Note: the PDK is modified. The flow below ran on IHP SG13G2 with a modified .lib file, in which the cells' delays, pin capacitances and power were randomly rescaled. The results are therefore not those of the original IHP SG13G2. The other PDK files (.lef, .gds, wire RC) are unchanged.

File: src/rtl/eer_pkt_pkg.sv
// rtl/eer_pkt_pkg.sv - shared packet types, word layout and flag priority for the EER-RL reward packer
package eer_pkt_pkg;

  typedef enum logic [2:0] {
    PKT_HB      = 3'b000,
    PKT_CHE     = 3'b001,
    PKT_INV     = 3'b010,
    PKT_MR      = 3'b011,
    PKT_CHT     = 3'b100,
    PKT_DATA    = 3'b101,
    PKT_SOS     = 3'b110,
    PKT_INVALID = 3'b111
  } pkt_type_e;

  typedef enum logic [1:0] {
    S_IDLE = 2'd0,
    S_LOAD = 2'd1,
    S_SEND = 2'd2,
    S_DONE = 2'd3
  } fsm_state_e;

  localparam int PKT_WORDS = 8;

  localparam int W_TYPE   = 0;
  localparam int W_SRC    = 1;
  localparam int W_DEST   = 2;
  localparam int W_HOPS   = 3;
  localparam int W_QVAL   = 4;
  localparam int W_ENERGY = 5;
  localparam int W_CH     = 6;
  localparam int W_CHHOPS = 7;

  // Flag bit order is the send priority: bit 0 wins.
  localparam int N_FLAGS = 6;
  localparam int F_HB    = 0;
  localparam int F_INV   = 1;
  localparam int F_FWD   = 2;
  localparam int F_CHINV = 3;
  localparam int F_MR    = 4;
  localparam int F_CHT   = 5;

  function automatic logic [N_FLAGS-1:0] pick_highest(input logic [N_FLAGS-1:0] pend);
    logic [N_FLAGS-1:0] onehot;
    onehot = '0;
    for (int i = N_FLAGS - 1; i >= 0; i--) begin
      if (pend[i]) begin
        onehot    = '0;
        onehot[i] = 1'b1;
      end
    end
    return onehot;
  endfunction

endpackage

File: src/rtl/reward_timer.sv
// rtl/reward_timer.sv - countdown timer with load, cancel and a one-cycle expire strobe on the 1->0 step
module reward_timer #(
  parameter int WIDTH   = 16,
  parameter int TIMEOUT = 15,
  parameter bit RELOAD  = 1'b1
) (
  input  logic clk,
  input  logic rst,
  input  logic load,
  input  logic cancel,
  output logic expire
);

  localparam logic [WIDTH-1:0] LOAD_VAL = WIDTH'(TIMEOUT);

  logic [WIDTH-1:0] count;
  logic             running;
  logic             load_ok;

  assign running = (count != '0);
  // Without RELOAD a running countdown ignores further load requests.
  assign load_ok = load && (RELOAD || !running);

  always_ff @(posedge clk) begin
    if (rst || cancel) begin
      count <= '0;
    end else if (load_ok) begin
      count <= LOAD_VAL;
    end else if (running) begin
      count <= count - WIDTH'(1);
    end
  end

  assign expire = (count == WIDTH'(1)) && !cancel && !load_ok;

endmodule

File: src/rtl/reward_pkt_builder.sv
// rtl/reward_pkt_builder.sv - queues EER-RL transmit obligations as flags and streams each as an 8-word packet
module reward_pkt_builder
  import eer_pkt_pkg::*;
#(
  parameter int                    WORD_WIDTH  = 16,
  parameter int                    MAX_CH_HOPS = 4,
  parameter int                    MR_TIMEOUT  = 15,
  parameter int                    CHT_TIMEOUT = 15,
  parameter logic [WORD_WIDTH-1:0] SINK_ID     = '0,
  parameter logic [WORD_WIDTH-1:0] BCAST_ID    = '1
) (
  input  logic                  clk,
  input  logic                  rst,
  input  logic                  en,
  input  logic [2:0]            fPacketType,
  input  logic                  iAmDestination,
  input  logic [WORD_WIDTH-1:0] rxCHID,
  input  logic [WORD_WIDTH-1:0] rxCHHops,
  input  logic [WORD_WIDTH-1:0] myNodeID,
  input  logic [WORD_WIDTH-1:0] hopsFromSink,
  input  logic [WORD_WIDTH-1:0] myQValue,
  input  logic [WORD_WIDTH-1:0] myEnergy,
  input  logic                  role,
  input  logic                  low_E,
  input  logic [WORD_WIDTH-1:0] chosenCH,
  input  logic [WORD_WIDTH-1:0] hopsFromCH,
  input  logic [WORD_WIDTH-1:0] nextHop,
  output logic [WORD_WIDTH-1:0] tx_data,
  output logic                  tx_valid,
  input  logic                  tx_ready,
  output logic                  tx_last,
  output logic                  busy,
  output logic                  reward_done,
  output logic [7:0]            drop_cnt
);

  localparam logic [WORD_WIDTH-1:0] MAX_HOPS_W = WORD_WIDTH'(MAX_CH_HOPS);
  localparam logic [2:0]            LAST_IDX   = 3'(PKT_WORDS - 1);

  pkt_type_e             rx_type;
  fsm_state_e            state, state_next;
  logic [N_FLAGS-1:0]    flags, set_vec, clear_vec, sel;
  logic                  hb_lock, role_q, fwd_sos, sent_chinv;
  logic [WORD_WIDTH-1:0] inv_ch, inv_hops;
  logic [2:0]            idx;
  logic [WORD_WIDTH-1:0] bank       [PKT_WORDS];
  logic [WORD_WIDTH-1:0] load_words [PKT_WORDS];

  logic hb_trig, inv_valid, fwd_trig, role_rise, role_chg;
  logic hb_held, inv_held, fwd_held, hb_drop, fwd_drop;
  logic handshake, last_hs, mr_expire, cht_expire;

  assign rx_type   = pkt_type_e'(fPacketType);
  assign hb_trig   = en && (rx_type == PKT_HB);
  assign inv_valid = en && (rx_type == PKT_INV) && (rxCHHops < MAX_HOPS_W) && !role;
  assign fwd_trig  = en && iAmDestination && ((rx_type == PKT_DATA) || (rx_type == PKT_SOS));
  assign role_rise = role && !role_q;
  assign role_chg  = role != role_q;

  assign sel       = pick_highest(flags);
  assign clear_vec = (state == S_LOAD) ? sel : '0;

  // "Held" means still pending after this cycle regardless of any new trigger;
  // a flag cleared at LOAD this cycle counts as free so the new event re-arms it.
  assign hb_held  = flags[F_HB]  && !clear_vec[F_HB];
  assign inv_held = flags[F_INV] && !clear_vec[F_INV];
  assign fwd_held = flags[F_FWD] && !clear_vec[F_FWD];
  assign hb_drop  = hb_trig && hb_lock && !hb_held;
  assign fwd_drop = fwd_trig && fwd_held;

  assign handshake = (state == S_SEND) && tx_ready;
  assign last_hs   = handshake && (idx == LAST_IDX);

  always_comb begin
    set_vec          = '0;
    set_vec[F_HB]    = hb_trig && !hb_drop;
    set_vec[F_INV]   = inv_valid;
    set_vec[F_FWD]   = fwd_trig && !fwd_drop;
    set_vec[F_CHINV] = role_rise;
    set_vec[F_MR]    = mr_expire;
    set_vec[F_CHT]   = cht_expire;
  end

  reward_timer #(
    .WIDTH   (WORD_WIDTH),
    .TIMEOUT (MR_TIMEOUT),
    .RELOAD  (1'b0)
  ) u_mr_timer (
    .clk    (clk),
    .rst    (rst),
    .load   (inv_valid),
    .cancel (role_chg),
    .expire (mr_expire)
  );

  reward_timer #(
    .WIDTH   (WORD_WIDTH),
    .TIMEOUT (CHT_TIMEOUT),
    .RELOAD  (1'b1)
  ) u_cht_timer (
    .clk    (clk),
    .rst    (rst),
    .load   (last_hs && sent_chinv),
    .cancel (role_chg),
    .expire (cht_expire)
  );

  always_ff @(posedge clk) begin
    if (rst) begin
      flags    <= '0;
      hb_lock  <= 1'b0;
      role_q   <= 1'b0;
      fwd_sos  <= 1'b0;
      inv_ch   <= '0;
      inv_hops <= '0;
      drop_cnt <= '0;
    end else begin
      flags  <= (flags & ~clear_vec) | set_vec;
      role_q <= role;
      if (en && (rx_type == PKT_DATA)) begin
        hb_lock <= 1'b0;
      end else if (hb_trig) begin
        hb_lock <= 1'b1;
      end
      // A merged INV keeps the CH fields of the trigger that first armed it.
      if (inv_valid && !inv_held) begin
        inv_ch   <= rxCHID;
        inv_hops <= rxCHHops + WORD_WIDTH'(1);
      end
      if (set_vec[F_FWD]) begin
        fwd_sos <= (rx_type == PKT_SOS) || low_E;
      end
      if ((hb_drop || fwd_drop) && (drop_cnt != 8'hFF)) begin
        drop_cnt <= drop_cnt + 8'd1;
      end
    end
  end

  always_comb begin
    logic [2:0]            ptype;
    logic [WORD_WIDTH-1:0] dest, pkt_ch, pkt_hops;
    ptype    = PKT_HB;
    dest     = BCAST_ID;
    pkt_ch   = chosenCH;
    pkt_hops = hopsFromCH;
    if (sel[F_INV]) begin
      ptype    = PKT_INV;
      pkt_ch   = inv_ch;
      pkt_hops = inv_hops;
    end else if (sel[F_FWD]) begin
      ptype = fwd_sos ? PKT_SOS : PKT_DATA;
      dest  = (hopsFromSink == WORD_WIDTH'(1)) ? SINK_ID : nextHop;
    end else if (sel[F_CHINV]) begin
      ptype    = PKT_INV;
      pkt_ch   = myNodeID;
      pkt_hops = '0;
    end else if (sel[F_MR]) begin
      ptype = PKT_MR;
      dest  = chosenCH;
    end else if (sel[F_CHT]) begin
      ptype    = PKT_CHT;
      pkt_ch   = myNodeID;
      pkt_hops = '0;
    end
    load_words[W_TYPE]   = {{(WORD_WIDTH-3){1'b0}}, ptype};
    load_words[W_SRC]    = myNodeID;
    load_words[W_DEST]   = dest;
    load_words[W_HOPS]   = hopsFromSink;
    load_words[W_QVAL]   = myQValue;
    load_words[W_ENERGY] = myEnergy;
    load_words[W_CH]     = pkt_ch;
    load_words[W_CHHOPS] = pkt_hops;
  end

  always_ff @(posedge clk) begin
    if (state == S_LOAD) begin
      for (int i = 0; i < PKT_WORDS; i++) begin
        bank[i] <= load_words[i];
      end
    end
  end

  always_ff @(posedge clk) begin
    if (rst) begin
      state      <= S_IDLE;
      idx        <= '0;
      sent_chinv <= 1'b0;
    end else begin
      state <= state_next;
      if (state == S_LOAD) begin
        idx        <= '0;
        sent_chinv <= sel[F_CHINV];
      end else if (handshake) begin
        idx <= idx + 3'd1;
      end
    end
  end

  // DONE goes straight to LOAD when work is queued, giving a 2-cycle inter-packet gap.
  always_comb begin
    state_next = state;
    case (state)
      S_IDLE:  if ((flags | set_vec) != '0) state_next = S_LOAD;
      S_LOAD:  state_next = S_SEND;
      S_SEND:  if (last_hs) state_next = S_DONE;
      S_DONE:  state_next = ((flags | set_vec) != '0) ? S_LOAD : S_IDLE;
      default: state_next = S_IDLE;
    endcase
  end

  assign tx_valid    = (state == S_SEND);
  assign tx_last     = tx_valid && (idx == LAST_IDX);
  assign tx_data     = tx_valid ? bank[idx] : '0;
  assign busy        = (state != S_IDLE);
  assign reward_done = (state == S_DONE);

endmodule

File: config.mk
export PLATFORM = ihp-sg13g2
export DESIGN_NAME = reward_pkt_builder
export DESIGN_NICKNAME = d
export VERILOG_FILES = /design/src/rtl/eer_pkt_pkg.sv /design/src/rtl/reward_timer.sv /design/src/rtl/reward_pkt_builder.sv
export SDC_FILE = /design/constraint.sdc
export NUM_CORES = 1
export LEC_CHECK = 0
export BUFFER_PORTS_ARGS = -buffer_cell sg13g2_buf_4
export CAP_MARGIN = 40
export CORE_MARGIN = 35
export CORE_UTILIZATION = 40
export CTS_CLUSTER_SIZE = 4
export DETAILED_ROUTE_END_ITERATION = 7
export GPL_TIMING_DRIVEN = 0
export LIB_FILES = /design/modified/sg13g2_stdcell_typ_1p20V_25C.lib
export MAX_ROUTING_LAYER = Metal4
export PLACE_DENSITY = 0.7
export SYNTH_ARGS = -nofsm -noshare
export SYNTH_HDL_FRONTEND = slang
export SYNTH_HIERARCHICAL = 1
export SYNTH_SLANG_ARGS = --single-unit
File: constraint.sdc
create_clock -name clk -period 2.9 [get_ports clk]
set_input_delay 0.58 -clock clk [delete_from_list [all_inputs] [get_ports clk]]
set_output_delay 0.58 -clock clk [all_outputs]
set_load 0.02 [all_outputs]
File: ihp-sg13g2_excerpts/config.mk
# Some lines of ihp-sg13g2/config.mk
# The design's config.mk overrides what is set with ?=.
export DONT_USE_CELLS += \
sg13g2_lgcp_1 \
sg13g2_sighold \
sg13g2_slgcp_1 \
sg13g2_dfrbp_2
export CORE_MARGIN ?= 17.5
export PLACE_DENSITY ?= 0.65
export MIN_ROUTING_LAYER    ?= Metal2
export MAX_ROUTING_LAYER    ?= Metal5
File: ihp-sg13g2_excerpts/tech.lef
# Some lines of ihp-sg13g2/lef/sg13g2_tech.lef
LAYER Metal1
  TYPE ROUTING ;
  DIRECTION HORIZONTAL ;
  PITCH 0.42 ;
  WIDTH 0.16 ;
END Metal1
LAYER Metal2
  TYPE ROUTING ;
  DIRECTION VERTICAL ;
  PITCH 0.48 ;
  WIDTH 0.20 ;
END Metal2
LAYER Metal3
  TYPE ROUTING ;
  DIRECTION HORIZONTAL ;
  PITCH 0.42 ;
  WIDTH 0.20 ;
END Metal3
LAYER Metal4
  TYPE ROUTING ;
  DIRECTION VERTICAL ;
  PITCH 0.48 ;
  WIDTH 0.20 ;
END Metal4
LAYER Metal5
  TYPE ROUTING ;
  DIRECTION HORIZONTAL ;
  PITCH 0.42 ;
  WIDTH 0.20 ;
END Metal5
# Some lines of ihp-sg13g2/lef/sg13g2_stdcell.lef
SITE CoreSite
  CLASS CORE ;
  SIZE 0.48 BY 3.78 ;
END CoreSite
File: ihp-sg13g2_excerpts/setRC.tcl
# Some lines of ihp-sg13g2/setRC.tcl
# Resistance in kohm and capacitance in pF, per um of wire. Final timing uses extracted values instead.
set_layer_rc -layer Metal2 -resistance 2.53519E-03 -capacitance 1.69121E-04
set_layer_rc -layer Metal3 -resistance 1.54329E-03 -capacitance 1.82832E-04
set_layer_rc -layer Metal4 -resistance 6.31424E-04 -capacitance 1.66454E-04
set_layer_rc -layer Metal5 -resistance 6.84051E-04 -capacitance 8.57431E-05
set_wire_rc -signal -resistance 2.07259E-03 -capacitance 1.73072E-04
set_wire_rc -clock -resistance 2.48603E-03 -capacitance 1.44812E-04
File: ihp-sg13g2_excerpts/modified/cells.lib
/* modified .lib (not the original values) */
/* An excerpt, not the whole library; the values are the modified ones that the flow read. Cells:
   for some kinds of gate, the type with the most instances after synthesis (run 1). Some cells of
   the worst setup path after layout (run 1) are included. Some of that path's arcs have their delay
   table, with only the index points near the path's slews and loads. Where several tables fit an
   arc's edges, the slowest sets its delay; tables that set no delay on this path are left out. The
   other tables are samples, cut to their first index points. Everything else is left out. */
/* /design/modified/sg13g2_stdcell_typ_1p20V_25C.lib (modified) */
library (sg13g2_stdcell_typ_1p20V_25C) {
  delay_model : table_lookup;
  capacitive_load_unit (1,pf);
  leakage_power_unit : "1pW";
  time_unit : "1ns";
  voltage_unit : "1V";
  input_threshold_pct_fall : 50;
  input_threshold_pct_rise : 50;
  nom_voltage : 1.2;
  output_threshold_pct_fall : 50;
  output_threshold_pct_rise : 50;
  slew_lower_threshold_pct_fall : 20;
  slew_lower_threshold_pct_rise : 20;
  slew_upper_threshold_pct_fall : 80;
  slew_upper_threshold_pct_rise : 80;
  power_lut_template (POWER_7x7ds1) {
    variable_1 : input_transition_time;
    variable_2 : total_output_net_capacitance;
  }
  lu_table_template (TIMING_DELAY_7x7ds1) {
    variable_1 : input_net_transition;
    variable_2 : total_output_net_capacitance;
  }
  power_lut_template (passive_POWER_7x1ds1) {
    variable_1 : input_transition_time;
  }
  cell (sg13g2_a21oi_1) {
    area : 9.072;
    cell_leakage_power : 199.19;
    pin (Y) {
      direction : "output";
      function : "!((A1*A2)+B1)";
    }
    pin (A1) {
      direction : "input";
      capacitance : 0.00373726;
    }
    pin (A2) {
      direction : "input";
      capacitance : 0.00378137;
    }
    pin (B1) {
      direction : "input";
      capacitance : 0.00356908;
    }
  }
  cell (sg13g2_a221oi_1) {
    area : 14.5152;
    pin (Y) {
      direction : "output";
      function : "!((A1*A2)+(B1*B2)+C1)";
      timing () {
        related_pin : "B2";
        timing_sense : negative_unate;
        timing_type : combinational;
        when : "(A1 * !A2 * B1 * !C1)";
        cell_fall (TIMING_DELAY_7x7ds1) {
          index_1 ("0.0186, 0.0966");
          index_2 ("0.001, 0.0234, 0.039");
          values ( \
            "0.048889, 0.141666, 0.204772", \
            "0.0784067, 0.178478, 0.242077" \
          );
        }
      }
    }
    pin (A1) {
      direction : "input";
      capacitance : 0.00367852;
    }
    pin (A2) {
      direction : "input";
      capacitance : 0.00372306;
    }
    pin (B1) {
      direction : "input";
      capacitance : 0.00362642;
    }
    pin (B2) {
      direction : "input";
      capacitance : 0.00374553;
    }
    pin (C1) {
      direction : "input";
      capacitance : 0.00354132;
    }
  }
  cell (sg13g2_and2_1) {
    area : 9.072;
    cell_leakage_power : 257.331;
    pin (X) {
      direction : "output";
      function : "(A*B)";
      timing () {
        related_pin : "A";
        timing_sense : positive_unate;
        timing_type : combinational;
        cell_rise (TIMING_DELAY_7x7ds1) {
          index_1 ("0.0186, 0.0966");
          index_2 ("0.001, 0.0234, 0.039");
          values ( \
            "0.0629826, 0.128328, 0.169846", \
            "0.0935628, 0.159833, 0.201278" \
          );
        }
      }
    }
    pin (A) {
      direction : "input";
      capacitance : 0.00261884;
    }
    pin (B) {
      direction : "input";
      capacitance : 0.0026122;
    }
  }
  cell (sg13g2_buf_2) {
    area : 9.072;
    cell_leakage_power : 210.592;
    pin (X) {
      direction : "output";
      function : "A";
    }
    pin (A) {
      direction : "input";
      capacitance : 0.00251449;
    }
  }
  cell (sg13g2_buf_8) {
    area : 23.5872;
    pin (X) {
      direction : "output";
      function : "A";
      timing () {
        related_pin : "A";
        timing_sense : positive_unate;
        timing_type : combinational;
        cell_rise (TIMING_DELAY_7x7ds1) {
          index_1 ("0.0186, 0.0966, 0.174");
          index_2 ("0.001, 0.1872, 0.312");
          values ( \
            "0.0938623, 0.216234, 0.289931", \
            "0.15738, 0.281728, 0.355174", \
            "0.198704, 0.32635, 0.399638" \
          );
        }
      }
    }
    pin (A) {
      direction : "input";
      capacitance : 0.00822315;
    }
  }
  cell (sg13g2_dfrbpq_1) {
    area : 48.9888;
    cell_leakage_power : 908.718;
    pin (Q) {
      direction : "output";
      function : "IQ";
    }
    pin (CLK) {
      direction : "input";
      capacitance : 0.00265889;
      internal_power () {
        rise_power (passive_POWER_7x1ds1) {
          index_1 ("0.0186, 0.0966, 0.174");
          values ( \
            "0.0152446, 0.0147115, 0.0147479" \
          );
        }
      }
    }
    pin (D) {
      direction : "input";
      capacitance : 0.00136284;
    }
    pin (RESET_B) {
      direction : "input";
      capacitance : 0.00488319;
    }
    ff (IQ,IQN) {
      clear : "RESET_B'";
      clocked_on : "CLK";
      next_state : "D";
    }
  }
  cell (sg13g2_dfrbpq_2) {
    area : 50.8032;
    pin (Q) {
      direction : "output";
      function : "IQ";
      timing () {
        related_pin : "CLK";
        timing_sense : non_unate;
        timing_type : rising_edge;
        cell_rise (TIMING_DELAY_7x7ds1) {
          index_1 ("0.0186, 0.0966");
          index_2 ("0.0468, 0.078");
          values ( \
            "0.24403, 0.28846", \
            "0.282321, 0.326717" \
          );
        }
      }
    }
    pin (CLK) {
      direction : "input";
      capacitance : 0.0026679;
    }
    pin (D) {
      direction : "input";
      capacitance : 0.00136635;
    }
    pin (RESET_B) {
      direction : "input";
      capacitance : 0.00492549;
    }
    ff (IQ,IQN) {
      clear : "RESET_B'";
      clocked_on : "CLK";
      next_state : "D";
    }
  }
  cell (sg13g2_inv_1) {
    area : 5.4432;
    cell_leakage_power : 126.636;
    pin (Y) {
      direction : "output";
      function : "!(A)";
      timing () {
        related_pin : "A";
        timing_sense : negative_unate;
        timing_type : combinational;
        cell_rise (TIMING_DELAY_7x7ds1) {
          index_1 ("0.0186, 0.0966, 0.174");
          index_2 ("0.001, 0.0234, 0.039");
          values ( \
            "0.0353713, 0.146023, 0.220396", \
            "0.0685134, 0.219092, 0.296428", \
            "0.08507, 0.276972, 0.363328" \
          );
        }
      }
    }
    pin (A) {
      direction : "input";
      capacitance : 0.00344094;
    }
  }
  cell (sg13g2_mux2_1) {
    area : 18.144;
    cell_leakage_power : 546.873;
    pin (X) {
      direction : "output";
      function : "(!S*A0)+(S*A1)";
      timing () {
        related_pin : "A0";
        timing_sense : positive_unate;
        timing_type : combinational;
        cell_rise (TIMING_DELAY_7x7ds1) {
          index_1 ("0.0186, 0.0966");
          index_2 ("0.001, 0.0234");
          values ( \
            "0.0909821, 0.172309", \
            "0.13188, 0.213591" \
          );
        }
      }
      internal_power () {
        related_pin : "S";
        rise_power (POWER_7x7ds1) {
          index_1 ("0.0186, 0.0966");
          index_2 ("0.001, 0.0234, 0.039");
          values ( \
            "0.00835063, 0.00870078, 0.00872608", \
            "0.0082666, 0.00859899, 0.00865272" \
          );
        }
      }
    }
    pin (A0) {
      direction : "input";
      capacitance : 0.00350349;
    }
    pin (A1) {
      direction : "input";
      capacitance : 0.00363461;
    }
    pin (S) {
      direction : "input";
      capacitance : 0.00636339;
    }
  }
  cell (sg13g2_nand2_1) {
    area : 7.2576;
    cell_leakage_power : 181.178;
    pin (Y) {
      direction : "output";
      function : "!(A*B)";
      timing () {
        related_pin : "A";
        timing_sense : negative_unate;
        timing_type : combinational;
        cell_rise (TIMING_DELAY_7x7ds1) {
          index_1 ("0.0186, 0.0966, 0.174");
          index_2 ("0.001, 0.0234, 0.039");
          values ( \
            "0.0329411, 0.125947, 0.188639", \
            "0.0633731, 0.187794, 0.252722", \
            "0.07856, 0.236797, 0.309479" \
          );
        }
      }
    }
    pin (A) {
      direction : "input";
      capacitance : 0.00291479;
    }
    pin (B) {
      direction : "input";
      capacitance : 0.0030079;
    }
  }
  cell (sg13g2_nor2_1) {
    area : 7.2576;
    cell_leakage_power : 126.873;
    pin (Y) {
      direction : "output";
      function : "!(A+B)";
    }
    pin (A) {
      direction : "input";
      capacitance : 0.00334475;
    }
    pin (B) {
      direction : "input";
      capacitance : 0.00321097;
    }
  }
  cell (sg13g2_nor3_1) {
    area : 9.072;
    pin (Y) {
      direction : "output";
      function : "!(A+B+C)";
      timing () {
        related_pin : "C";
        timing_sense : negative_unate;
        timing_type : combinational;
        cell_rise (TIMING_DELAY_7x7ds1) {
          index_1 ("0.0186, 0.0966");
          index_2 ("0.001, 0.0234");
          values ( \
            "0.0747592, 0.348028", \
            "0.108702, 0.388035" \
          );
        }
      }
    }
    pin (A) {
      direction : "input";
      capacitance : 0.00331208;
    }
    pin (B) {
      direction : "input";
      capacitance : 0.00332449;
    }
    pin (C) {
      direction : "input";
      capacitance : 0.00318864;
    }
  }
  cell (sg13g2_o21ai_1) {
    area : 9.072;
    cell_leakage_power : 279.874;
    pin (Y) {
      direction : "output";
      function : "!((A1+A2)*B1)";
      timing () {
        related_pin : "A1";
        timing_sense : negative_unate;
        timing_type : combinational;
        cell_rise (TIMING_DELAY_7x7ds1) {
          index_1 ("0.0186, 0.0966");
          index_2 ("0.001, 0.0234, 0.039");
          values ( \
            "0.0949149, 0.31755, 0.469997", \
            "0.135395, 0.363565, 0.516414" \
          );
        }
      }
      internal_power () {
        related_pin : "B1";
        rise_power (POWER_7x7ds1) {
          index_1 ("0.0186, 0.0966, 0.174");
          index_2 ("0.001, 0.0234");
          values ( \
            "0.0022785, 0.00296946", \
            "0.00207216, 0.00265191", \
            "0.00227165, 0.00245729" \
          );
        }
      }
    }
    pin (A1) {
      direction : "input";
      capacitance : 0.00306811;
    }
    pin (A2) {
      direction : "input";
      capacitance : 0.00303995;
    }
    pin (B1) {
      direction : "input";
      capacitance : 0.00292076;
    }
  }
  cell (sg13g2_or2_1) {
    area : 9.072;
    cell_leakage_power : 136.725;
    pin (X) {
      direction : "output";
      function : "(A+B)";
      timing () {
        related_pin : "A";
        timing_sense : positive_unate;
        timing_type : combinational;
        cell_rise (TIMING_DELAY_7x7ds1) {
          index_1 ("0.0186, 0.0966, 0.174");
          index_2 ("0.001, 0.0234");
          values ( \
            "0.0862411, 0.187182", \
            "0.143102, 0.244843", \
            "0.17977, 0.282842" \
          );
        }
      }
    }
    pin (A) {
      direction : "input";
      capacitance : 0.00204906;
    }
    pin (B) {
      direction : "input";
      capacitance : 0.00190661;
    }
  }
  cell (sg13g2_tiehi) {
    area : 7.2576;
    cell_leakage_power : 139.939;
    pin (L_HI) {
      direction : "output";
      function : "1";
    }
  }
  cell (sg13g2_xor2_1) {
    area : 14.5152;
    cell_leakage_power : 369.634;
    pin (X) {
      direction : "output";
      function : "(A^B)";
      timing () {
        related_pin : "A";
        timing_sense : non_unate;
        timing_type : combinational;
        cell_rise (TIMING_DELAY_7x7ds1) {
          index_1 ("0.0186, 0.0966, 0.174");
          index_2 ("0.001, 0.0234, 0.039");
          values ( \
            "0.0616625, 0.2002, 0.295085", \
            "0.0917066, 0.234955, 0.330148", \
            "0.110093, 0.264212, 0.360201" \
          );
        }
      }
    }
    pin (A) {
      direction : "input";
      capacitance : 0.00700923;
    }
    pin (B) {
      direction : "input";
      capacitance : 0.00626544;
    }
  }
}
Results with the modified .lib:
## The excerpt's cells in the synthesized netlist (run 1)

Cells by type:

| cell | number | total area (sq um) |
|---|---|---|
| dfrbpq_1 | 205 | 10042.7 |
| mux2_1 | 100 | 1814.4 |
| o21ai_1 | 99 | 898.1 |
| nand2_1 | 95 | 689.5 |
| a21oi_1 | 61 | 553.4 |
| nor2_1 | 43 | 312.1 |
| and2_1 | 40 | 362.9 |
| nor3_1 | 32 | 290.3 |
| buf_2 | 30 | 272.2 |
| or2_1 | 22 | 199.6 |
| inv_1 | 22 | 119.8 |
| a221oi_1 | 15 | 217.7 |
| buf_8 | 11 | 259.5 |
| xor2_1 | 6 | 87.1 |
| tiehi | 3 | 21.8 |
| types not in the excerpt (23) | 228 | 2992.5 |
| total | 1012 | 19133.4 |

## Worst setup path after layout (run 1), arc by arc

With extracted wires. A load is pins plus wire; the timer also models wire resistance, so a delay can differ from the table's value at that load.

- Path type: register -> output
- Clock arrival at the launching flip-flop: 0.6008 ns

Arc by arc:

| cell | timing arc | transitions | input wire delay (ns) | slew at the input (ns) | load capacitance (pF) | cell delay (ns) | arrival at the output (ns) |
|---|---|---|---|---|---|---|---|
| dfrbpq_2 | CLK->Q | rise->rise | 0.0000 | 0.0410 | 0.0507 | 0.2594 | 0.8602 |
| buf_8 | A->X | rise->rise | 0.0013 | 0.1118 | 0.0216 | 0.1793 | 1.0408 |
| buf_8 | A->X | rise->rise | 0.0001 | 0.0474 | 0.0693 | 0.1622 | 1.2032 |
| buf_2 | A->X | rise->rise | 0.0003 | 0.0788 | 0.0260 | 0.2075 | 1.4110 |
| buf_8 | A->X | rise->rise | 0.0006 | 0.1068 | 0.0531 | 0.1972 | 1.6088 |
| a221oi_1 | B2->Y | rise->fall | 0.0007 | 0.0696 | 0.0074 | 0.0958 | 1.7053 |
| nor3_1 | C->Y | fall->rise | 0.0001 | 0.0895 | 0.0075 | 0.1870 | 1.8924 |
| buf_4 | A->X | rise->rise | 0.0001 | 0.1842 | 0.0323 | 0.2882 | 2.1806 |

- Data arrival time: 2.1820 ns
- Data required time: 2.3200 ns
- Setup slack: 0.1380 ns

Results with the modified .lib:
==> results, run 1 <==
- The flow ran to the end, and the final reports show no timing, DRC or antenna violations.
- The worst path in the final design needs a cycle of 2.76 ns, including I/O delays and setup.
- The instance area after placement is 23600 um^2.
- The CTS root buffer is buf_8.
- The internal portion of the total power is 10.8 mW.
- The total clock sinks is 205.
- After detailed routing, the Metal3 layer carries 21500 um of wire.
- The worst setup path is launched from a flip-flop.
- The area enclosed by the die boundary is 83400 um^2.
- The largest total area in the synthesized netlist belongs to dfrbpq_1.
- By count the netlist is led by dfrbpq_1 (205), mux2_1 (100), o21ai_1 (99).
- The max-capacitance violation count is 0.
- Setup repair after global routing left no endpoint under its margin.
- From synthesis to final layout, the design area changed by 40.8%.
- Power spread over the standard cell area amounts to 510 nW/um^2.
- The quantity of I/O buffers inserted on ports is 180.
- For this run, the register share of the synthesized area comes to 0.525.
- The relative slew slack is 0.746.
- Of the total power, the clock network draws 0.268.
- The all-layer global routing usage is 0.110.
- The first global-routing pass estimated 74700 um of wire.
- Summed over all failing endpoints, the final setup total negative slack is 0 ns.
- The proportion of power drawn by combinational gates is 0.190.
- After detailed routing, the total wire length is 51400 um.
- For the pin with the worst max-slew slack, the measured transition is 0.636 ns.
- The global placer's final weighted congestion is 0.686.
- The setup path with the least slack is of type reg2out.
- The summed area of non-filler cells in the final layout is 27000 um^2.
- The total of fill cells in the finished design is 2452.
- For this block, wires on Metal2 add up to 28300 um.
- The detailed router placed 8935 vias in this run.
- Sorting the synthesized cells by area gives the leading types as dfrbpq_1 (52%), mux2_1 (9.5%), o21ai_1 (4.7%).
- The mean cell area of the mapped netlist is 18.9 um^2.
- In this run, synthesis produced a sequential element count of 205.
- The detail route stage leaves a number of antenna-violating nets equal to 0.
- The analysis attributes to cell leakage a power of 3240 nW.
- The maximum number of pins on one net before global-route repair is 9.
- The most frequent cell after synthesis is dfrbpq_1.
- The clock reaches the later pin of the worst-skew pair after 0.62 ns.
- The class of the most critical hold timing path is in2reg.
- The number of buffers inserted during clock tree synthesis is 61.
- After detailed routing, the Metal4 layer carries 1680 um of wire.
- Synthesis handed over a netlist of 1012 instances.
- The layout net count is 1674.
- The worst-case IR drop observed on VDD is 5950 uV.
- The number of antenna violations at the first check in global routing is 0.
- The die outline height is 289 um.
- In the final layout, the share of cells above drive strength 1 is 0.227.
- Derived from the worst setup path, the maximum achievable clock frequency is 362 MHz.
- The initial utilization of the core area, before any placement, comes to 0.407.
- The fraction of synthesized cell area taken by the top area cell type is 0.525.
- The number of hold violations in the final report is 0.
- The maximum fanout along the worst path is 8.
- The number of well taps is 0.
- The clock arrives with 0.0173 ns of skew.
- The data required time at the worst endpoint is 2.32 ns.
- The number of top-level design ports is 182.
- STA puts the critical path data arrival time at 2.18 ns.
- The post-detailed-route DRC marker count is 0.
- The count of TritonRoute iterations in the first routing pass is 5.
- The unique cell type count in the Yosys netlist is 38.
- Of the total power, registers draw 0.542.
- The number of warnings printed during yosys synthesis is 5.
- The core area is 47100 um^2.
- The die outline width is 289 um.
- Of the available clock period, the critical path in the final layout requires 0.952.
- In this run the cell area of the synthesized design comes to 19100 um^2.
- The type of element capturing the critical path is a primary output.
- Of the total power, the share spent switching nets is 0.212.
- The global-route congestion overflow total is 0.
- For this design the total switching power over the nets is 2.92 mW.
- The average wire length per cell after detail routing is 33.7 um.
- The total count of max-transition violations in the final report was 0.
- The max-fanout violation count is 0.
- The maximum count of clock buffers along a single path is 3.
- Setup violations remaining at the end of the flow were counted as 0.
- The multi-input combinational cells in the finished layout cover a total of 8180 um^2.
- TritonCTS built the clock tree.
- Across the whole layout, storage elements account for 10000 um^2.
- Among all flip-flop cells after synthesis, the most frequent one is dfrbpq_1.
- The detailed-route vias per instance is 5.86.
- The wire-length estimate of the detail-placed layout is 42300 um.
- The number of antenna cells inserted is 0.
- The number of core rows is 57.
- The H-tree level count is 3.
- The number of buffers inserted for hold repair after clock tree synthesis is 0.
- After clock tree synthesis, the clock-pin slew on the worst setup and hold paths is 0.04 ns.
- The initial DRC count is 493.
- The number of global-route vias before repair is 9426.
-- path summary, 6_finish.rpt --
| check | from | to | slack [ns] | cells past startpoint |
|---|---|---|---|---|
| max | flip-flop | tx_data[7] | 0.14 | 7 |
| min | rxCHID[8] | inv_ch[8] | 0.21 | 3 |
| max reg2reg | state[0] | inv_ch[13] | 0.32 | 10 |
| min reg2reg | inv_hops[5] | inv_hops[5] | 0.28 | 1 |
-- layout make-up --
| type | count | area share |
|---|---|---|
| plain buffers | 72 | 0.0345 |
| clock buffers | 66 | 0.102 |
| clock inverters | 1 | 0.000269 |
| inverters | 22 | 0.00465 |
| multi-input cells | 705 | 0.304 |
| flip-flops and latches | 205 | 0.373 |
| tie cells | 205 | 0.0552 |
| repair buffers | 248 | 0.126 |
-- flip-flops by register name, indices dropped and copies added, names as in the netlist, named ones only --
| register | count |
|---|---|
| drop_cnt | 8 |
| state | 2 |
| inv_ch | 16 |
| flags | 6 |
| u_cht_timer/count | 16 |
| u_mr_timer/count | 16 |
| sent_chinv | 1 |
| fwd_sos | 1 |
| bank | 115 |
| inv_hops | 16 |
| role_q | 1 |
| hb_lock | 1 |
| idx | 3 |
-- power groups by stage --
stage                     registers [mW]  clock network [mW]  logic, mW
after global placement              7.48                   0       2.35
after floorplan                     7.34                   0       1.81
after global routing                7.51                3.83       2.86
final                               7.44                3.68       2.61
after detailed placement            7.51                   0       2.50
after CTS                           7.44                3.69       2.59
-- cell usage in the layout, fill, tap and decap left out, types with 15 or more instances in the layout --
master and instances:
or2_1 22, a221oi_1 15, buf_2 27, a22oi_1 34, buf_16 58, buf_4 182
nor2_1 43, o21ai_1 99, buf_8 44, dfrbpq_1 203, a21oi_1 58, mux4_1 19
nand2_1 95, mux2_1 100, tiehi 205, nor2b_1 23, nor3_1 22, inv_1 21
nand2b_1 32, buf_1 75, nor3_2 15, and2_1 40
-- critical path, stage by stage, from the launching register on --
cell and delay, ns:
dfrbpq_2 0.26, buf_8 0.18, buf_8 0.16, buf_2 0.21, buf_8 0.20, a221oi_1 0.10
nor3_1 0.19, buf_4 0.29
-- routing by layer --
metal | track usage | vias to the layer above | part of all wire
Metal5 | - | - | 0
Metal4 | 0.00196 | 0 | 0.033
Metal3 | 0.120 | 222 | 0.42
Metal2 | 0.205 | 4106 | 0.55
Metal1 | - | 4607 | -
-- cells by family (layout without fill, tap and decap cells) --
group / after synthesis / count (layout) / synth area share
other cells: 3 / 205 / 0.00114
compound gates: 217 / 217 / 0.112
buf+inv: 99 / 409 / 0.0511
xor+xnor: 9 / 9 / 0.00683
simple gates: 360 / 360 / 0.171
flops: 205 / 205 / 0.525
mux: 119 / 119 / 0.133
-- metrics by stage --
stage,setup slack [ns],util,std cells,hold WS (ns),power (mW)
after floorplan,0.718,-,1214,0.259,9.15
after global placement,0.00649,0.493,1394,0.268,9.83
after detailed placement,-0.431,0.502,1453,0.269,10.0
after CTS,0.00627,0.570,1521,0.178,13.7
after global routing,0.0124,0.573,1524,0.153,14.2
final,0.138,0.573,1524,0.208,13.7
-- repair_timing --
| item | in CTS | in global routing |
|---|---|---|
| endpoints found under the setup margin | 23 | 17 |
| pin swaps | 2 | 3 |
| setup buffers | 4 | 5 |
| gates cloned | 0 | 0 |
| resized for setup | 66 | 14 |
Power figures use the tool's default switching activity.
==> run 2: changes to the inputs <==
--- a/config.mk
+++ b/config.mk
@@ -15,6 +15,7 @@
 export LIB_FILES = /design/modified/sg13g2_stdcell_typ_1p20V_25C.lib
 export MAX_ROUTING_LAYER = Metal4
 export PLACE_DENSITY = 0.7
+export RECOVER_POWER = 50
 export SYNTH_ARGS = -nofsm -noshare
 export SYNTH_HDL_FRONTEND = slang
 export SYNTH_HIERARCHICAL = 1
Results with the modified .lib:
==> results, run 2 (synthesis gave the netlist of run 1 again) <==
- STA classifies the critical path startpoint as a flip-flop.
- The average wire length per cell after detail routing is 33.8 um.
- The max-capacitance violation count is 0.
- The flow ran to the end, and the final reports show no timing, DRC or antenna violations.
- In the final layout, the share of cells above drive strength 1 is 0.209.
- The maximum clock rate is 362 MHz.
- At the pin with the least slew margin, the transition time is 0.695 ns.
- Entering global routing, the biggest net connects 9 pins.
- The number of antenna violations at the first check in global routing is 0.
- The clock-pin slew of the registers on the worst-case setup and hold paths is 0.04 ns.
- The total count of max-transition violations in the final report is 0.
- The H-tree was split into 3 levels.
- Adding up every negative setup slack in the final design gives 0 ns.
- Setup repair after global routing left no endpoint under its margin.
- The wire length on Metal2 is 28400 um.
- Data on the critical path is required at its endpoint by 2.32 ns.
- The total of endpoints with negative setup slack in the final report is 0.
- The type of the setup path with the least slack is reg2out.
- After layout, the minimum clock period comes to 2.76 ns.
- The repair_antennas step left the layout with diodes totalling 0.
- The number of core rows is 57.
- The total length of routed wires is 51500 um.
- The number of well taps is 0.
- The all-layer global routing usage is 0.110.
- The detailed-route vias per instance is 5.87.
- The worst hold margin is 0.208 ns.
- For this run, design rule violations remaining after detail routing come to 0.
- The worst path meets setup with 0.139 ns of slack.
- The worst supply voltage drop on vdd is 6720 uV.
- The clock tree from TritonCTS is built.
- The number of flip-flops in the largest register is 115.
- The die outline height is 289 um.
- The root buffer cell chosen for the clock tree is buf_8.
- The final worst-path cycle share is 0.952.
- The number of top-level design ports is 182.
- The count of buffers added on input and output ports is 180.
- In the layout the commonest cells are tiehi (205), dfrbpq_1 (203), buf_4 (169).
- For the worst setup path, the data arrival time is 2.18 ns.
- Excluding fillers, the count of instances in the completed layout stands at 1524.
- The number of antenna-violating nets in the routed design is 0.
- The number of buffers inserted during clock tree synthesis is 61.
- Counting every sink on the clock net gives 205.
- Signal routing reaches up to Metal4.
- More flip-flops sit in one register than any other, and that register is bank.
- After legalization and detailed placement, the total HPWL measured 42300 um.
- The maximum count of clock buffers along a single path is 3.
- The clock skew after layout is 0.0186 ns.
- The number of cells after detailed placement is 1453.
- The initial cell density of the core is 0.407.
- The relative slew slack is 0.723.
- Prior to clock tree synthesis, the placed netlist has a worst setup slack of -0.431 ns.
- The floorplan step defined a core boundary enclosing 47100 um^2.
- Relative to the synthesized area, the layout overhead comes to 40.0%.
- For this run, the detailed router's first-pass iteration total came to 5.
- For this run the aggregate overflow at the end of global routing stands at 0.
- The detailed-routed wire length on Metal3 is 21500 um.
- The number of hold buffers added after CTS was 0.
- The die is 289 um wide.
- In this run the power density over the cells is 511 nW/um^2.
- The global placer's final weighted congestion is 0.686.
- The max-fanout violation count is 0.
- Clock latency on the worst-skew pair, taken at its later pin, is 0.62 ns.
- The overall via count from detail_route is 8947.
- The number of global-route vias before repair is 9426.
- The class of the most critical hold timing path is in2reg.
- In this run the static leakage power is 3260 nW.
- After the first detailed-routing iteration, the DRC count stood at 511.
- In this run the worst path has a maximum fanout of 8.
- The number of hold violations in the final report is 0.
- The layout net count is 1674.
- The die covers 83400 um^2.
- The first global-routing pass estimated 74700 um of wire.
- The most common cell after layout, fill and taps aside is tiehi.
- The type of element capturing the critical path is a primary output.
- The routed design uses 1630 um of Metal4 wire.
[run 2: cell types whose count changed in the layout (fill, tap and decap cells not counted), sizes merged]
cell,previous run,this run
dlygate4sd2,0,3
buf,386,383
[run 2: timing repair]
item / CTS / global route
hold endpoints to repair: 0 / 0
pin swaps: 2 / 3
gates resized for setup: 66 / 14
endpoints found under the setup margin: 23 / 17
setup buffers: 4 / 5
[run 2: path summary, 6_finish.rpt]
check	slack, ns	depth (start not counted)	endpoint	from
min	0.21	3	inv_ch[8]	rxCHID[8]
max	0.14	6	tx_data[6]	flip-flop
max reg2reg	0.19	7	bank[5][10]	state[0]
min reg2reg	0.28	1	inv_hops[5]	inv_hops[5]
[run 2: per-layer routing]
metal,vias up,global-route usage
Metal3,224,0.120
Metal1,4602,-
Metal2,4121,0.205
Metal5,-,-
Metal4,0,0.00196
[run 2: where the power goes]
part           switching [mW]  total, mW  internal (mW)
sequential              0.428       7.44           7.01
clock                    1.11       3.67           2.56
combinational            1.36       2.58           1.22
total                    2.90       13.7           10.8
[run 2: critical path, stage by stage, from the launching register on]
cell      delay, ns
dfrbpq_1       0.34
buf_8          0.25
buf_8          0.18
mux4_1         0.23
nor2b_1        0.11
nor3_2         0.23
buf_8          0.23
[run 2: area by class of cell]
type                    instances  area, um^2
flip-flops and latches        205       10000
clock buffers                  66        2760
fillers                      2470       20300
multi-input cells             705        8150
repair buffers                248        3330
inverters                      22         125
clock inverters                 1        7.26
tie cells                     205        1490
plain buffers                  72         885
[run 2: metrics by stage]
step	area (um^2)	utilization	total power [mW]
4_1_cts	26800	0.570	13.7
3_3_place_gp	23200	0.493	9.83
2_1_floorplan	20600	-	9.15
3_5_place_dp	23600	0.502	10.0
6_report	26800	0.569	13.7
5_1_grt	26800	0.569	14.2
==> run 3: changes to the inputs <==
--- a/config.mk
+++ b/config.mk
@@ -5,16 +5,16 @@
 export SDC_FILE = /design/constraint.sdc
 export NUM_CORES = 1
 export LEC_CHECK = 0
-export BUFFER_PORTS_ARGS = -buffer_cell sg13g2_buf_4
 export CAP_MARGIN = 40
 export CORE_MARGIN = 35
 export CORE_UTILIZATION = 40
 export CTS_CLUSTER_SIZE = 4
 export DETAILED_ROUTE_END_ITERATION = 7
+export DONT_BUFFER_PORTS = 1
 export GPL_TIMING_DRIVEN = 0
 export LIB_FILES = /design/modified/sg13g2_stdcell_typ_1p20V_25C.lib
 export MAX_ROUTING_LAYER = Metal4
-export PLACE_DENSITY = 0.7
+export PLACE_DENSITY = 0.65
 export RECOVER_POWER = 50
 export SYNTH_ARGS = -nofsm -noshare
 export SYNTH_HDL_FRONTEND = slang
Results with the modified .lib:
==> results, run 3 (synthesis gave the netlist of run 1 again) <==
- The flow ran to the end, and the final reports show no timing, DRC or antenna violations.
- The highest metal layer carrying signal wires in the routed design is Metal4.
- Entering global routing, the biggest net connects 9 pins.
- Of the available clock period, the critical path in the final layout requires 0.945.
- The area enclosed by the die boundary is 83400 um^2.
- The initialized floorplan defines 57 standard-cell rows.
- The type of origin of the critical path is a flip-flop.
- After detailed routing, the number of remaining DRC violations is 0.
- Setup repair after global routing could not meet its margin everywhere.
- The time the final worst path needs with I/O delays and setup is 2.74 ns.
- The clock skew after layout is 0.0254 ns.
- In the layout the commonest cells are tiehi (205), dfrbpq_1 (204), mux2_1 (100).
- Among the stages of the critical path, the cell type that occurs most often is buf_2.
- The number of buffers inserted for hold repair after clock tree synthesis is 0.
- The flow inserted 0 tap cells.
- The worst supply voltage drop on vdd is 7040 uV.
- STA puts the critical path data required time at 2.32 ns.
- The average wire length per cell after detail routing is 37.8 um.
- From bottom edge to top edge, the die measures 289 um.
- The HPWL after detailed placement is 41700 um.
- The number of buffers inserted during clock tree synthesis is 61.
- Clock latency on the worst-skew pair, taken at its later pin, is 0.63 ns.
- In this run the worst hold path is classified as in2reg.
- The count of TritonRoute iterations in the first routing pass is 5.
- For this configuration, the core starts out at a cell density of 0.407.
- Among all stages on the critical path, the largest delay is contributed by buf_4.
- The number of global-route vias before repair is 8516.
- Setup violations remaining at the end of the flow were counted as 0.
- Dividing the detail-routed via count by the number of cells gives 6.18.
- The total count of max-transition violations in the final report came to 0.
- The wire length on Metal2 is 27400 um.
- The overall via count from detail_route is 8283.
- The register with the most flip-flops is bank.
- The max-fanout violation count is 0.
- The type of the setup path with the least slack is reg2out.
- Once routing completed, OpenROAD measured the worst setup slack at 0.159 ns.
- The number of antenna violations at the first check in global routing was 0.
- No sink is reached through more buffers than the 3 on the longest clock path.
- Max-cap violations in this run came to 0.
- The quantity of I/O buffers inserted on ports is 0.
- After clock tree synthesis, the clock-pin slew on the worst setup and hold paths is 0.04 ns.
- On the worst path, the slowest cell contributes a delay of 0.31 ns.
- The type of element capturing the critical path is a primary output.
- The detailed-routed wire length on Metal3 is 21400 um.
- Of the cells placed in the final design, the portion with a size suffix greater than 1 is 0.128.
- The die is 289 um wide.
- The all-layer global routing usage is 0.107.
- The number of hold violations in the final report came to 0.
- The instance area after placement is 21000 um^2.
- The Metal4 routed wirelength is 1860 um.
- The most common cell after layout, fill and taps aside is tiehi.
- After global routing the overflow that remains totals 0.
- The summed area of non-filler cells in the final layout is 24200 um^2.
- The reported leakage power is 3630 nW.
- The core area is 47100 um^2.
- The initial DRC count is 560.
- The global placer's final weighted congestion is 0.698.
- The clock drives 205 sinks.
- The CTS root buffer is buf_8.
- OpenSTA, run right after detailed placement, puts the worst setup slack at -0.395 ns.
- TritonCTS built the clock tree.
- The number of antenna cells inserted is 0.
- At the end of the flow, the number of nets in the layout was 1491.
- The non-filler instance count after layout is 1341.
- Data on the critical path arrives at its endpoint at 2.16 ns.
- The H-tree level count is 3.
- 182 I/O pins were placed.
- The detail route stage leaves a number of antenna-violating nets equal to 0.
- Once placement completed, the tool counted placed cells totaling 1273.
- The post-synthesis to final-layout area growth is 26.5%.
- The maximum fanout along the worst path is 8.
- The critical path goes through buf_2 -> buf_2 -> buf_4 -> mux4_1 -> nor2b_1 -> nor3_2.
- The total length of routed wires is 50700 um.
- The number of flip-flops in the largest register is 115.
- In this run the tightest slew margin relative to its limit is 0.763.
- The first global-routing pass estimated 70800 um of wire.
- For the pin with the worst max-slew slack, the measured transition is 0.594 ns.
- Timing would allow up to 365 MHz.
- The total power density per cell area is 562 nW/um^2.
run 3: cell types whose count changed in the layout (fill, tap and decap cells not counted), moves of 2 or more:
cell and change:
a21oi_2 -2, nor3_2 +3, buf_2 +18, buf_4 -158
nor4_2 +3, a21oi_1 +2, buf_8 -11, dlygate4sd2_1 -3
nor4_1 -3, nor3_1 -3, buf_1 -29
run 3: final cells by class:
class	instances	area, um^2
buffer	75	913
inverter	22	127
multi-input combinational	705	8200
clock inverter	1	7.26
fill	2538	22900
tie	205	1490
timing repair buffer	62	659
clock buffer	66	2760
sequential	205	10000
run 3: critical path, delay by kind of cell (launching register included):
family / cells / cell delay (ns)
mux: 1 / 0.16
buf+inv: 3 / 0.83
simple gates: 2 / 0.35
flops: 1 / 0.20
run 3: final timing paths:
kind,start,endpoint,slack [ns],cells after the start
setup reg to reg,flags[1],bank[7][14],0.28,10
setup / recovery,flip-flop,tx_data[13],0.16,6
hold / removal,role,role_q,0.09,1
hold reg to reg,inv_hops[8],inv_hops[8],0.28,1
run 3: metrics by stage:
step	setup TNS, ns	hold WS, ns	power [mW]	utilization
after floorplan	0	0.259	9.15	-
after global placement	0	0.268	9.71	0.438
after detailed placement	-4.70	0.272	9.87	0.447
after CTS	-0.00475	0.0578	13.6	0.512
after global routing	-0.00783	0.0295	14.0	0.514
final	0	0.0912	13.6	0.514
run 3: per-layer routing:
layer,up-vias,GRT usage
Metal1,4220,-
Metal2,3846,0.195
Metal3,217,0.119
Metal4,0,0.00281
Metal5,-,-
run 3: repair_timing:
item | 4_1_cts | 5_1_grt
hold endpoints to repair | 0 | 0
setup buffers | 0 | 3
pin swaps | 3 | 5
resized for setup | 54 | 16
setup endpoints to repair | 16 | 26
run 3: power by group:
group / internal [mW] / switching [mW] / total (mW)
Combinational: 1.14 / 1.30 / 2.44
Sequential: 7.01 / 0.449 / 7.46
Clock: 2.56 / 1.13 / 3.70
